`src/rtl/uart_mmio.sv`:
```
// Memory-mapped 8N1 UART: TXD/RXD/CON registers on the data bus, sticky status
// flags and a level interrupt built only from registered state.
module uart_mmio #(
    parameter int unsigned BAUD_DIV = 5208,
    parameter logic [31:0] BASE     = 32'h4000_0018
) (
    input  logic        clk,
    input  logic        reset,
    input  logic        rd,
    input  logic        wr,
    input  logic [31:0] addr,
    input  logic [31:0] wdata,
    output logic [31:0] rdata,
    input  logic        uart_rx,
    output logic        uart_tx,
    output logic        irq
);

    localparam int CW = $clog2(BAUD_DIV);
    localparam logic [CW-1:0] LAST      = CW'(BAUD_DIV - 1);
    localparam logic [CW-1:0] HALF_LAST = CW'(BAUD_DIV / 2 - 1);
    localparam logic [29:0]   TXD_WORD  = BASE[31:2];
    localparam logic [29:0]   RXD_WORD  = TXD_WORD + 30'd1;
    localparam logic [29:0]   CON_WORD  = TXD_WORD + 30'd2;

    typedef enum logic [1:0] {S_IDLE, S_START, S_DATA, S_STOP} uart_state_t;

    logic sel_txd, sel_rxd, sel_con;
    logic wr_txd, wr_con, rd_rxd, rd_con;

    assign sel_txd = (addr[31:2] == TXD_WORD);
    assign sel_rxd = (addr[31:2] == RXD_WORD);
    assign sel_con = (addr[31:2] == CON_WORD);
    assign wr_txd  = wr & sel_txd;
    assign wr_con  = wr & sel_con;
    assign rd_rxd  = rd & sel_rxd;
    assign rd_con  = rd & sel_con;

    logic unused_bits;
    assign unused_bits = ^{wdata[31:8], addr[1:0]};

    logic       tx_ie, rx_ie, tx_done, rx_valid, tx_busy, rx_overrun, frame_err;
    logic [7:0] rx_byte;

    // ---------------- TX ----------------
    uart_state_t   tx_state, tx_state_next;
    logic [CW-1:0] tx_cnt;
    logic [2:0]    tx_bit;
    logic [7:0]    tx_shift;
    logic          tx_tick, tx_accept, tx_end;

    assign tx_tick   = (tx_cnt == LAST);
    assign tx_accept = wr_txd & ~tx_busy;
    assign tx_end    = (tx_state == S_STOP) & tx_tick;

    always_ff @(posedge clk or negedge reset) begin
        if (!reset) begin
            tx_state <= S_IDLE;
            tx_cnt   <= '0;
            tx_bit   <= '0;
            tx_shift <= '0;
        end else begin
            tx_state <= tx_state_next;
            if (tx_state == S_IDLE || tx_tick) tx_cnt <= '0;
            else                               tx_cnt <= tx_cnt + 1'b1;
            if (tx_accept) begin
                tx_shift <= wdata[7:0];
            end else if (tx_state == S_DATA && tx_tick) begin
                tx_shift <= {1'b0, tx_shift[7:1]};
                tx_bit   <= tx_bit + 3'd1;
            end
        end
    end

    // The byte is latched at the write edge; the frame starts one edge later.
    always_comb begin
        tx_state_next = tx_state;
        case (tx_state)
            S_IDLE:  if (tx_busy) tx_state_next = S_START;
            S_START: if (tx_tick) tx_state_next = S_DATA;
            S_DATA:  if (tx_tick && tx_bit == 3'd7) tx_state_next = S_STOP;
            S_STOP:  if (tx_tick) tx_state_next = S_IDLE;
            default: tx_state_next = S_IDLE;
        endcase
    end

    always_comb begin
        uart_tx = 1'b1;
        case (tx_state)
            S_START: uart_tx = 1'b0;
            S_DATA:  uart_tx = tx_shift[0];
            default: uart_tx = 1'b1;
        endcase
    end

    // ---------------- RX ----------------
    uart_state_t   rx_state, rx_state_next;
    logic          rx_meta, rx_sync, rx_armed;
    logic [CW-1:0] rx_cnt;
    logic [2:0]    rx_bit;
    logic [7:0]    rx_shift;
    logic          rx_tick, rx_ok, rx_bad;

    assign rx_tick = (rx_state == S_START) ? (rx_cnt == HALF_LAST) : (rx_cnt == LAST);

    always_ff @(posedge clk or negedge reset) begin
        if (!reset) begin
            rx_meta  <= 1'b1;
            rx_sync  <= 1'b1;
            rx_state <= S_IDLE;
            rx_cnt   <= '0;
            rx_bit   <= '0;
            rx_shift <= '0;
            rx_armed <= 1'b0;
        end else begin
            rx_meta  <= uart_rx;
            rx_sync  <= rx_meta;
            rx_state <= rx_state_next;
            if (rx_state == S_IDLE || rx_tick) rx_cnt <= '0;
            else                               rx_cnt <= rx_cnt + 1'b1;
            if (rx_state == S_DATA && rx_tick) begin
                rx_shift <= {rx_sync, rx_shift[7:1]};
                rx_bit   <= rx_bit + 3'd1;
            end
            // A held-low line (break) must go high before another start is accepted.
            if (rx_state == S_STOP)                 rx_armed <= 1'b0;
            else if (rx_state == S_IDLE && rx_sync) rx_armed <= 1'b1;
        end
    end

    always_comb begin
        rx_state_next = rx_state;
        case (rx_state)
            S_IDLE:  if (rx_armed && !rx_sync) rx_state_next = S_START;
            S_START: if (rx_tick) rx_state_next = rx_sync ? S_IDLE : S_DATA;
            S_DATA:  if (rx_tick && rx_bit == 3'd7) rx_state_next = S_STOP;
            S_STOP:  if (rx_tick) rx_state_next = S_IDLE;
            default: rx_state_next = S_IDLE;
        endcase
    end

    always_comb begin
        rx_ok  = 1'b0;
        rx_bad = 1'b0;
        if (rx_state == S_STOP && rx_tick) begin
            rx_ok  = rx_sync;
            rx_bad = ~rx_sync;
        end
    end

    // ---------------- Flags and registers ----------------
    // Setting events take priority over read-side clears on the same edge.
    always_ff @(posedge clk or negedge reset) begin
        if (!reset) begin
            tx_ie      <= 1'b0;
            rx_ie      <= 1'b0;
            tx_done    <= 1'b0;
            rx_valid   <= 1'b0;
            tx_busy    <= 1'b0;
            rx_overrun <= 1'b0;
            frame_err  <= 1'b0;
            rx_byte    <= '0;
        end else begin
            if (wr_con) {rx_ie, tx_ie} <= wdata[1:0];
            if (tx_accept)   tx_busy <= 1'b1;
            else if (tx_end) tx_busy <= 1'b0;
            if (tx_end)      tx_done <= 1'b1;
            else if (rd_con) tx_done <= 1'b0;
            if (rx_ok)       rx_valid <= 1'b1;
            else if (rd_rxd) rx_valid <= 1'b0;
            if (rx_ok && rx_valid) rx_overrun <= 1'b1;
            else if (rd_con)       rx_overrun <= 1'b0;
            if (rx_bad)      frame_err <= 1'b1;
            else if (rd_con) frame_err <= 1'b0;
            if (rx_ok) rx_byte <= rx_shift;
        end
    end

    always_comb begin
        rdata = '0;
        if (rd) begin
            if (sel_rxd)      rdata = {24'b0, rx_byte};
            else if (sel_con) rdata = {25'b0, frame_err, rx_overrun, tx_busy,
                                       rx_valid, tx_done, rx_ie, tx_ie};
        end
    end

    assign irq = (tx_ie & tx_done) | (rx_ie & rx_valid);

endmodule
```
`config.mk`:
```
export PLATFORM = ihp-sg13g2
export DESIGN_NAME = uart_mmio
export DESIGN_NICKNAME = d
export VERILOG_FILES = /design/src/rtl/uart_mmio.sv
export SDC_FILE = /design/constraint.sdc
export NUM_CORES = 1
export LEC_CHECK = 0
export ABC_AREA = 0
export BUFFER_PORTS_ARGS = -buffer_cell sg13g2_buf_2
export CAP_MARGIN = 25
export CORE_MARGIN = 20
export CORE_UTILIZATION = 44
export CTS_CLUSTER_DIAMETER = 80
export DETAILED_ROUTE_END_ITERATION = 16
export PLACE_DENSITY = 0.76
export SETUP_SLACK_MARGIN = 0.2
export SLEW_MARGIN = 20
export SYNTH_ARGS = -nofsm -noshare
export SYNTH_HDL_FRONTEND = slang
export SYNTH_SLANG_ARGS = --single-unit
```
`constraint.sdc`:
```
create_clock -name clk -period 4.2 [get_ports clk]
set_clock_uncertainty 0.15 [all_clocks]
set_input_delay 0.84 -clock clk [delete_from_list [all_inputs] [get_ports clk]]
set_output_delay 0.84 -clock clk [all_outputs]
set_load 0.02 [all_outputs]
```
==> impl_metrics.csv, run 1 <==
group,metric,value,unit
clock_tree,post-cts-setup-buffers,0,
yosys,ys_seq_area_share,53.0,%
sta,drv_fanout,1,
min_path,hp-class,"flip-flop to flip-flop",
min_path,whs_path_depth,0,
drt,routed_wl,10400,um
power,max-vdd-ir-drop,0.00156,V
yosys,synth_simple_gate_area_share,21.8,%
worst_setup_path,critPathMaxFanout,8,
clock_tree,cts_buffer_depth,2,
min_path,hp-start,"rx_meta",
worst_setup_path,rrSetupSlack,2560,ps
worst_setup_path,slowest_stage,"nand4_1",
drt,via_per_inst,5.82,
worst_setup_path,cp_common_cell,"buf_2",
power,leakagePower,461,nW
run_status,status,"complete, but fails checks",
drt,drc,0,
clock_tree,clk_pin_slew_worst_paths,30,ps
power,cellPowerDensity,200,nW/um^2
clock_tree,insertion_delay,330,ps
sta,relSlewSlack,80.0,%
worst_setup_path,worst_setup_path_start_kind,"input port",
floorplan,floorplan.initialDensity,45.7,%
yosys,synth_comb_area_leader,"simple AND/OR/NAND/NOR gates",
clock_tree,cts-root-buf,"buf_4",
worst_setup_path,r2r_start,"rx_cnt[1]",
global_route,grt_pass1_vias,2727,
sta,slew_violations,0,
drt,wl_per_cell,23.8,um
yosys,synthDistinctLibCells,35,
sta,fin_tns_setup,0,ps
drt,vias,2548,
sta,hold_violations,0,
final_layout,final_net_count,499,
place,port_buffers,52,
final_layout,drive_gt1_share,18.5,%
final_layout,fill_cells,779,
floorplan,rows,31,
floorplan,ios,103,
power,power_frac_seq,63.2,%
floorplan,core_region_area,14200,um^2
drt,metal4_wirelength,129,um
clock_tree,cts_resized,0,
clock_tree,h-tree-depth,4,
global_route,grtUsageTotal,5.68,%
drt,ant_nets,0,
power,swShare,16.0,%
run_status,failed_checks,"fanout limit",
yosys,synthMuxAreaShare,8.69,%
worst_setup_path,cp-end-kind,"output port",
place,place_congestion,0.535,
yosys,synth_xor_area_share,6.95,%
global_route,grt_max_degree,17,
drt,drtIter0Drc,89,
sta,period_share,74.0,%
yosys,synth-seq-cells,70,
worst_setup_path,crit_required,3210,ps
worst_setup_path,cp_cell_sequence,"buf_2, nor2_2, nand4_1, nor4_1, nand2_2, buf_1, o21ai_1, buf_2",
floorplan,dieHeight,161,um
clock_tree,cts_buffers,17,
final_layout,area_delta_synth_final,14.6,%
sta,min_period,3110,ps
final_layout,mostFrequentLayoutCells,"dfrbpq_1 (70), buf_2 (52), nor2_1 (33)",
worst_setup_path,reg2reg_to,"rx_cnt[12]",
worst_setup_path,arrival,2120,ps
worst_setup_path,reg2regPathDepth,7,
clock_tree,cts_tree,"done",
floorplan,die-area,26000,um^2
global_route,antenna_found_initial,0,
yosys,yosysWarnings,1,
place,dpl.hpwl,8100,um
power,p_int,1.24,mW
drt,drt-metal2-wl,6140,um
final_layout,fin_util,52.3,%
drt,drtPass1Iterations,4,
global_route,grt-ovfl-total,0,
clock_tree,clkSinkCount,70,
sta,fmax,0.322,GHz
worst_setup_path,critPathKind,"input port to output port",
job,drv_cap,0,
sta,grt_setup_unrepaired,"no",
sta,worst_pin_slew,501,ps
floorplan,tapCellCount,0,
final_layout,mostFrequentLayoutCell,"dfrbpq_1",
power,pwr-share-comb,4.8,%
power,clockPowerShare,32.0,%
worst_setup_path,critPathMaxStageDelay,340,ps
yosys,synthCells,348,
clock_tree,postCtsHoldBufs,0,
min_path,hold_end,"rx_sync",
floorplan,fp.dieW,161,um
drt,route.metal3.wl,4160,um
sta,setup_violations,0,
power,p_sw,237,uW
power,p_total,1.48,mW
final_layout,num_antenna_cells,0,
global_route,grt_pass1_wl,16900,um
yosys,synth_compound_area_share,3.31,%
yosys,syn_area,6470,um^2
yosys,syn_area_per_cell,18.6,um^2
[metal layers]
layer	GRT usage, %	vias to the layer above	part of all wire [%]
Metal3	8.51	19	40
Metal2	15.0	1145	59
Metal4	0	0	1.2
Metal5	0	-	0
Metal1	-	1384	-
[area by class of cell]
| cell class | instances | area [um^2] | share of cell area (%) |
|---|---|---|---|
| sequential | 70 | 3430 | 46.2 |
| multi-input combinational | 224 | 2640 | 35.6 |
| timing repair buffer | 71 | 610 | 8.22 |
| clock buffer | 17 | 392 | 5.28 |
| tie | 24 | 174 | 2.35 |
| inverter | 22 | 120 | 1.61 |
| clock inverter | 10 | 54.4 | 0.734 |
[synth_stat cells]
cell type,instances,area (um^2)
nor2b_1,1,9.07
nor3_1,11,99.8
nor4_1,11,120
nand2_2,1,10.9
and3_1,4,50.8
nor2b_2,1,12.7
buf_4,2,29.0
a21oi_1,3,27.2
nand2b_1,5,45.4
and4_1,2,29.0
a22oi_1,2,21.7
buf_8,2,47.2
mux2_1,31,562
and2_1,5,45.4
nand3b_1,3,38.1
buf_2,2,18.1
nand4_1,11,120
a21o_1,4,50.8
nand3_1,11,99.8
o21ai_1,11,99.8
xor2_1,14,203
xnor2_1,17,247
nor4_2,7,152
nor2_2,2,21.8
or3_1,1,12.7
inv_1,22,120
a221oi_1,1,14.5
nor2_1,33,240
dfrbpq_1,70,3430
nor3_2,1,16.3
or4_1,8,116
nand2_1,19,138
or2_1,4,36.3
tielo,1,7.26
buf_1,25,181
[power by group through the flow]
| stage | sequential, mW | combinational (mW) | clock, mW |
|---|---|---|---|
| 6_report | 0.936 | 0.0716 | 0.473 |
| 5_1_grt | 0.938 | 0.0806 | 0.510 |
| 4_1_cts | 0.936 | 0.0705 | 0.481 |
| 3_5_place_dp | 0.945 | 0.0701 | 0 |
| 3_3_place_gp | 0.944 | 0.0685 | 0 |
| 2_1_floorplan | 0.941 | 0.0467 | 0 |
[worst max path at each step]
stage | startpoint | cells after the start | slack [ps] | endpoint
5_1_grt | addr[21] | 8 | 1000 | rdata[6]
2_1_floorplan | addr[25] | 5 | 1440 | rdata[0]
4_1_cts | addr[25] | 8 | 1080 | rdata[6]
6_report | addr[25] | 8 | 1090 | rdata[5]
3_5_place_dp | addr[25] | 8 | 1090 | rdata[6]
3_3_place_gp | addr[25] | 8 | 1110 | rdata[6]
[logic make-up (layout without fill, tap and decap cells)]
| logic type | Yosys count | count (layout) |
|---|---|---|
| mux | 31 | 31 |
| other cells | 1 | 24 |
| compound gates | 21 | 21 |
| xor+xnor | 31 | 31 |
| buf+inv | 53 | 120 |
| simple gates | 141 | 141 |
| flops | 70 | 70 |
[flip-flops by register name, summed over array words and instances (netlist names), 2 cells and up]
signal,count
rx_bit,3
rx_byte,8
rx_cnt,13
rx_shift,8
rx_state,2
tx_bit,3
tx_cnt,13
tx_shift,8
tx_state,2
[metrics by stage]
stage	hold slack (ps)	worst slack (ps)	instances	cell area, um^2
after floorplan	33.6	1440	371	6640
after global placement	36.0	1110	411	6970
after detailed placement	36.9	1090	411	6970
after CTS	45.7	1080	438	7420
after global routing	51.4	1000	438	7420
final	44.6	1090	438	7420
[critical path, delay by kind of cell]
kind,cells,cell delay [ps]
AO/OA/AOI/OAI,1,150
AND/OR/NAND/NOR,4,760
buffers and inverters,3,360
Power figures use the tool's default switching activity.
==> run 2: changes to the inputs <==
==> constraint.sdc (replaced) <==
create_clock -name clk -period 2.9 [get_ports clk]
set_clock_uncertainty 0.15 [all_clocks]
set_input_delay 0.58 -clock clk [delete_from_list [all_inputs] [get_ports clk]]
set_output_delay 0.58 -clock clk [all_outputs]
set_load 0.02 [all_outputs]
==> run 2 against run 1 <==
  * The run still ends with fanout limit unresolved
  * Flip-flop and latch count unchanged
  * Sequential power increased by 45%
  * Register-to-register slack got worse by 1300 ps
  * First-iteration DRC count increased by 10%
  * Critical path depth unchanged
  * Global-route usage about the same
  * Via count increased by 0.43%
  * Utilization unchanged
  * Clock power increased by 44%
  * Final area unchanged
  * Largest cell class unchanged
==> impl_metrics.csv, run 2 (synthesis results as in run 1) <==
group,metric,value,unit
power,max-vdd-ir-drop,0.00360,V
drt,routed_wl,10500,um
sta,worst_pin_slew,502,ps
worst_setup_path,rrSetupSlack,1290,ps
power,leakagePower,460,nW
power,pwr-share-comb,4.8,%
worst_setup_path,cp.buffers_inverters,3,
clock_tree,insertion_delay,330,ps
power,clockPowerShare,31.9,%
min_path,whs_path_depth,0,
drt,wl_per_cell,24.0,um
sta,setup_violations,0,
power,p_sw,340,uW
floorplan,fp.dieW,161,um
floorplan,core_region_area,14200,um^2
final_layout,mostFrequentLayoutCells,"dfrbpq_1 (70), buf_2 (52), nor2_1 (33)",
worst_setup_path,cp_common_cell,"buf_2",
final_layout,reg_top3,"rx_cnt (13), tx_cnt (13)",
clock_tree,h-tree-depth,4,
clock_tree,cts_resized,0,
clock_tree,cts_buffer_depth,2,
run_status,failed_checks,"fanout limit",
min_path,hp-class,"flip-flop to flip-flop",
min_path,hold_end,"rx_sync",
worst_setup_path,cp_cell_sequence,"buf_2, nor4_2, nand4_1, nor4_1, nand2_2, buf_1, o21ai_1, buf_2",
final_layout,area_delta_synth_final,14.6,%
global_route,grt_max_degree,17,
place,pre_cts_slack,388,ps
sta,fmax,0.403,GHz
clock_tree,cts_tree,"done",
clock_tree,clk_pin_slew_worst_paths,30,ps
sta,drv_fanout,1,
worst_setup_path,arrival,1750,ps
worst_setup_path,reg2regPathDepth,5,
drt,drtPass1Iterations,4,
clock_tree,cts_buffers,17,
drt,via_per_inst,5.84,
floorplan,tapCellCount,0,
drt,drtIter0Drc,98,
drt,drc,0,
sta,slew_violations,0,
worst_setup_path,crit_required,2170,ps
worst_setup_path,slowest_stage,"nor4_2",
place,place_congestion,0.535,
global_route,grt_pass1_vias,2670,
sta,relSlewSlack,80.0,%
worst_setup_path,r2r_start,"rx_cnt[2]",
place,place_inst,411,
sta,grt_setup_unrepaired,"no",
worst_setup_path,critPathMaxStageDelay,210,ps
floorplan,dieHeight,161,um
worst_setup_path,cp.depth,8,
final_layout,drive_gt1_share,18.5,%
worst_setup_path,crit_family,"simple AND/OR/NAND/NOR gates",
worst_setup_path,reg2reg_to,"rx_shift[2]",
drt,vias,2559,
sta,fin_tns_setup,0,ps
global_route,grtUsageTotal,5.73,%
worst_setup_path,critPathKind,"input port to output port",
floorplan,die-area,26000,um^2
floorplan,rows,31,
final_layout,fill_cells,790,
sta,hold_violations,0,
place,dpl.hpwl,8330,um
power,p_int,1.80,mW
clock_tree,postCtsHoldBufs,0,
global_route,grtUsagemetal4,0,%
worst_setup_path,cp-end-kind,"output port",
sta,fin_ws,419,ps
final_layout,num_antenna_cells,0,
drt,ant_nets,0,
global_route,busiest_layer,"Metal2",
global_route,grtUsagemetal2,15.6,%
global_route,grt-ovfl-total,0,
power,power_frac_seq,63.3,%
min_path,hp-start,"rx_meta",
power,swShare,15.9,%
sta,min_period,2480,ps
final_layout,final_cells,438,
floorplan,ios,103,
global_route,antenna_found_initial,0,
sta,period_share,85.6,%
power,cellPowerDensity,289,nW/um^2
place,port_buffers,52,
clock_tree,clkSinkCount,70,
global_route,grt_pass1_wl,16900,um
job,drv_cap,0,
clock_tree,cts-root-buf,"buf_4",
final_layout,mostFrequentLayoutCell,"dfrbpq_1",
worst_setup_path,worst_setup_path_start_kind,"input port",
final_layout,final_net_count,499,
worst_setup_path,critPathMaxFanout,8,
global_route,use_metal3,8.20,%
run_status,status,"complete, but fails checks",
floorplan,floorplan.initialDensity,45.7,%
clock_tree,post-cts-setup-buffers,0,
run 2: cell counts in the layout (fill, tap and decap cells not counted):
No cell type changed its count.
run 2: layout make-up:
cell class                 count  area, um^2  share of cell area (%)
timing repair buffer          71         610                    8.22
multi-input combinational    224        2640                    35.6
sequential                    70        3430                    46.2
inverter                      22         120                    1.61
clock buffer                  17         392                    5.28
clock inverter                10        54.4                   0.734
tie                           24         174                    2.35
run 2: how the worst max path moves through the flow:
stage                   from        to  slack [ps]
floorplan           addr[25]  rdata[0]         660
global placement    addr[12]  rdata[6]         430
detailed placement  addr[12]  rdata[5]         390
CTS                 addr[12]  rdata[5]         390
global route        addr[12]  rdata[5]         290
finish              addr[12]  rdata[5]         420
run 2: power by group through the flow:
stage | Combinational [mW] | Sequential (mW) | Clock, mW
detailed placement | 0.102 | 1.37 | 0
global route | 0.118 | 1.36 | 0.734
global placement | 0.0989 | 1.37 | 0
CTS | 0.102 | 1.36 | 0.697
floorplan | 0.0676 | 1.36 | 0
finish | 0.103 | 1.36 | 0.682
run 2: metrics by stage:
| stage | utilization (%) | hold slack, ps | instance area (um^2) | power (mW) |
|---|---|---|---|---|
| floorplan | - | 33.6 | 6640 | 1.43 |
| global placement | 49.2 | 35.3 | 6970 | 1.47 |
| detailed placement | 49.2 | 39.8 | 6970 | 1.47 |
| CTS | 52.3 | 48.4 | 7420 | 2.15 |
| global route | 52.3 | 53.8 | 7420 | 2.21 |
| finish | 52.3 | 46.8 | 7420 | 2.14 |
run 2: per-layer routing:
metal | up-vias | wire length (um)
Metal1 | 1388 | -
Metal2 | 1141 | 6210
Metal3 | 30 | 4120
Metal4 | 0 | 167
Metal5 | - | 0
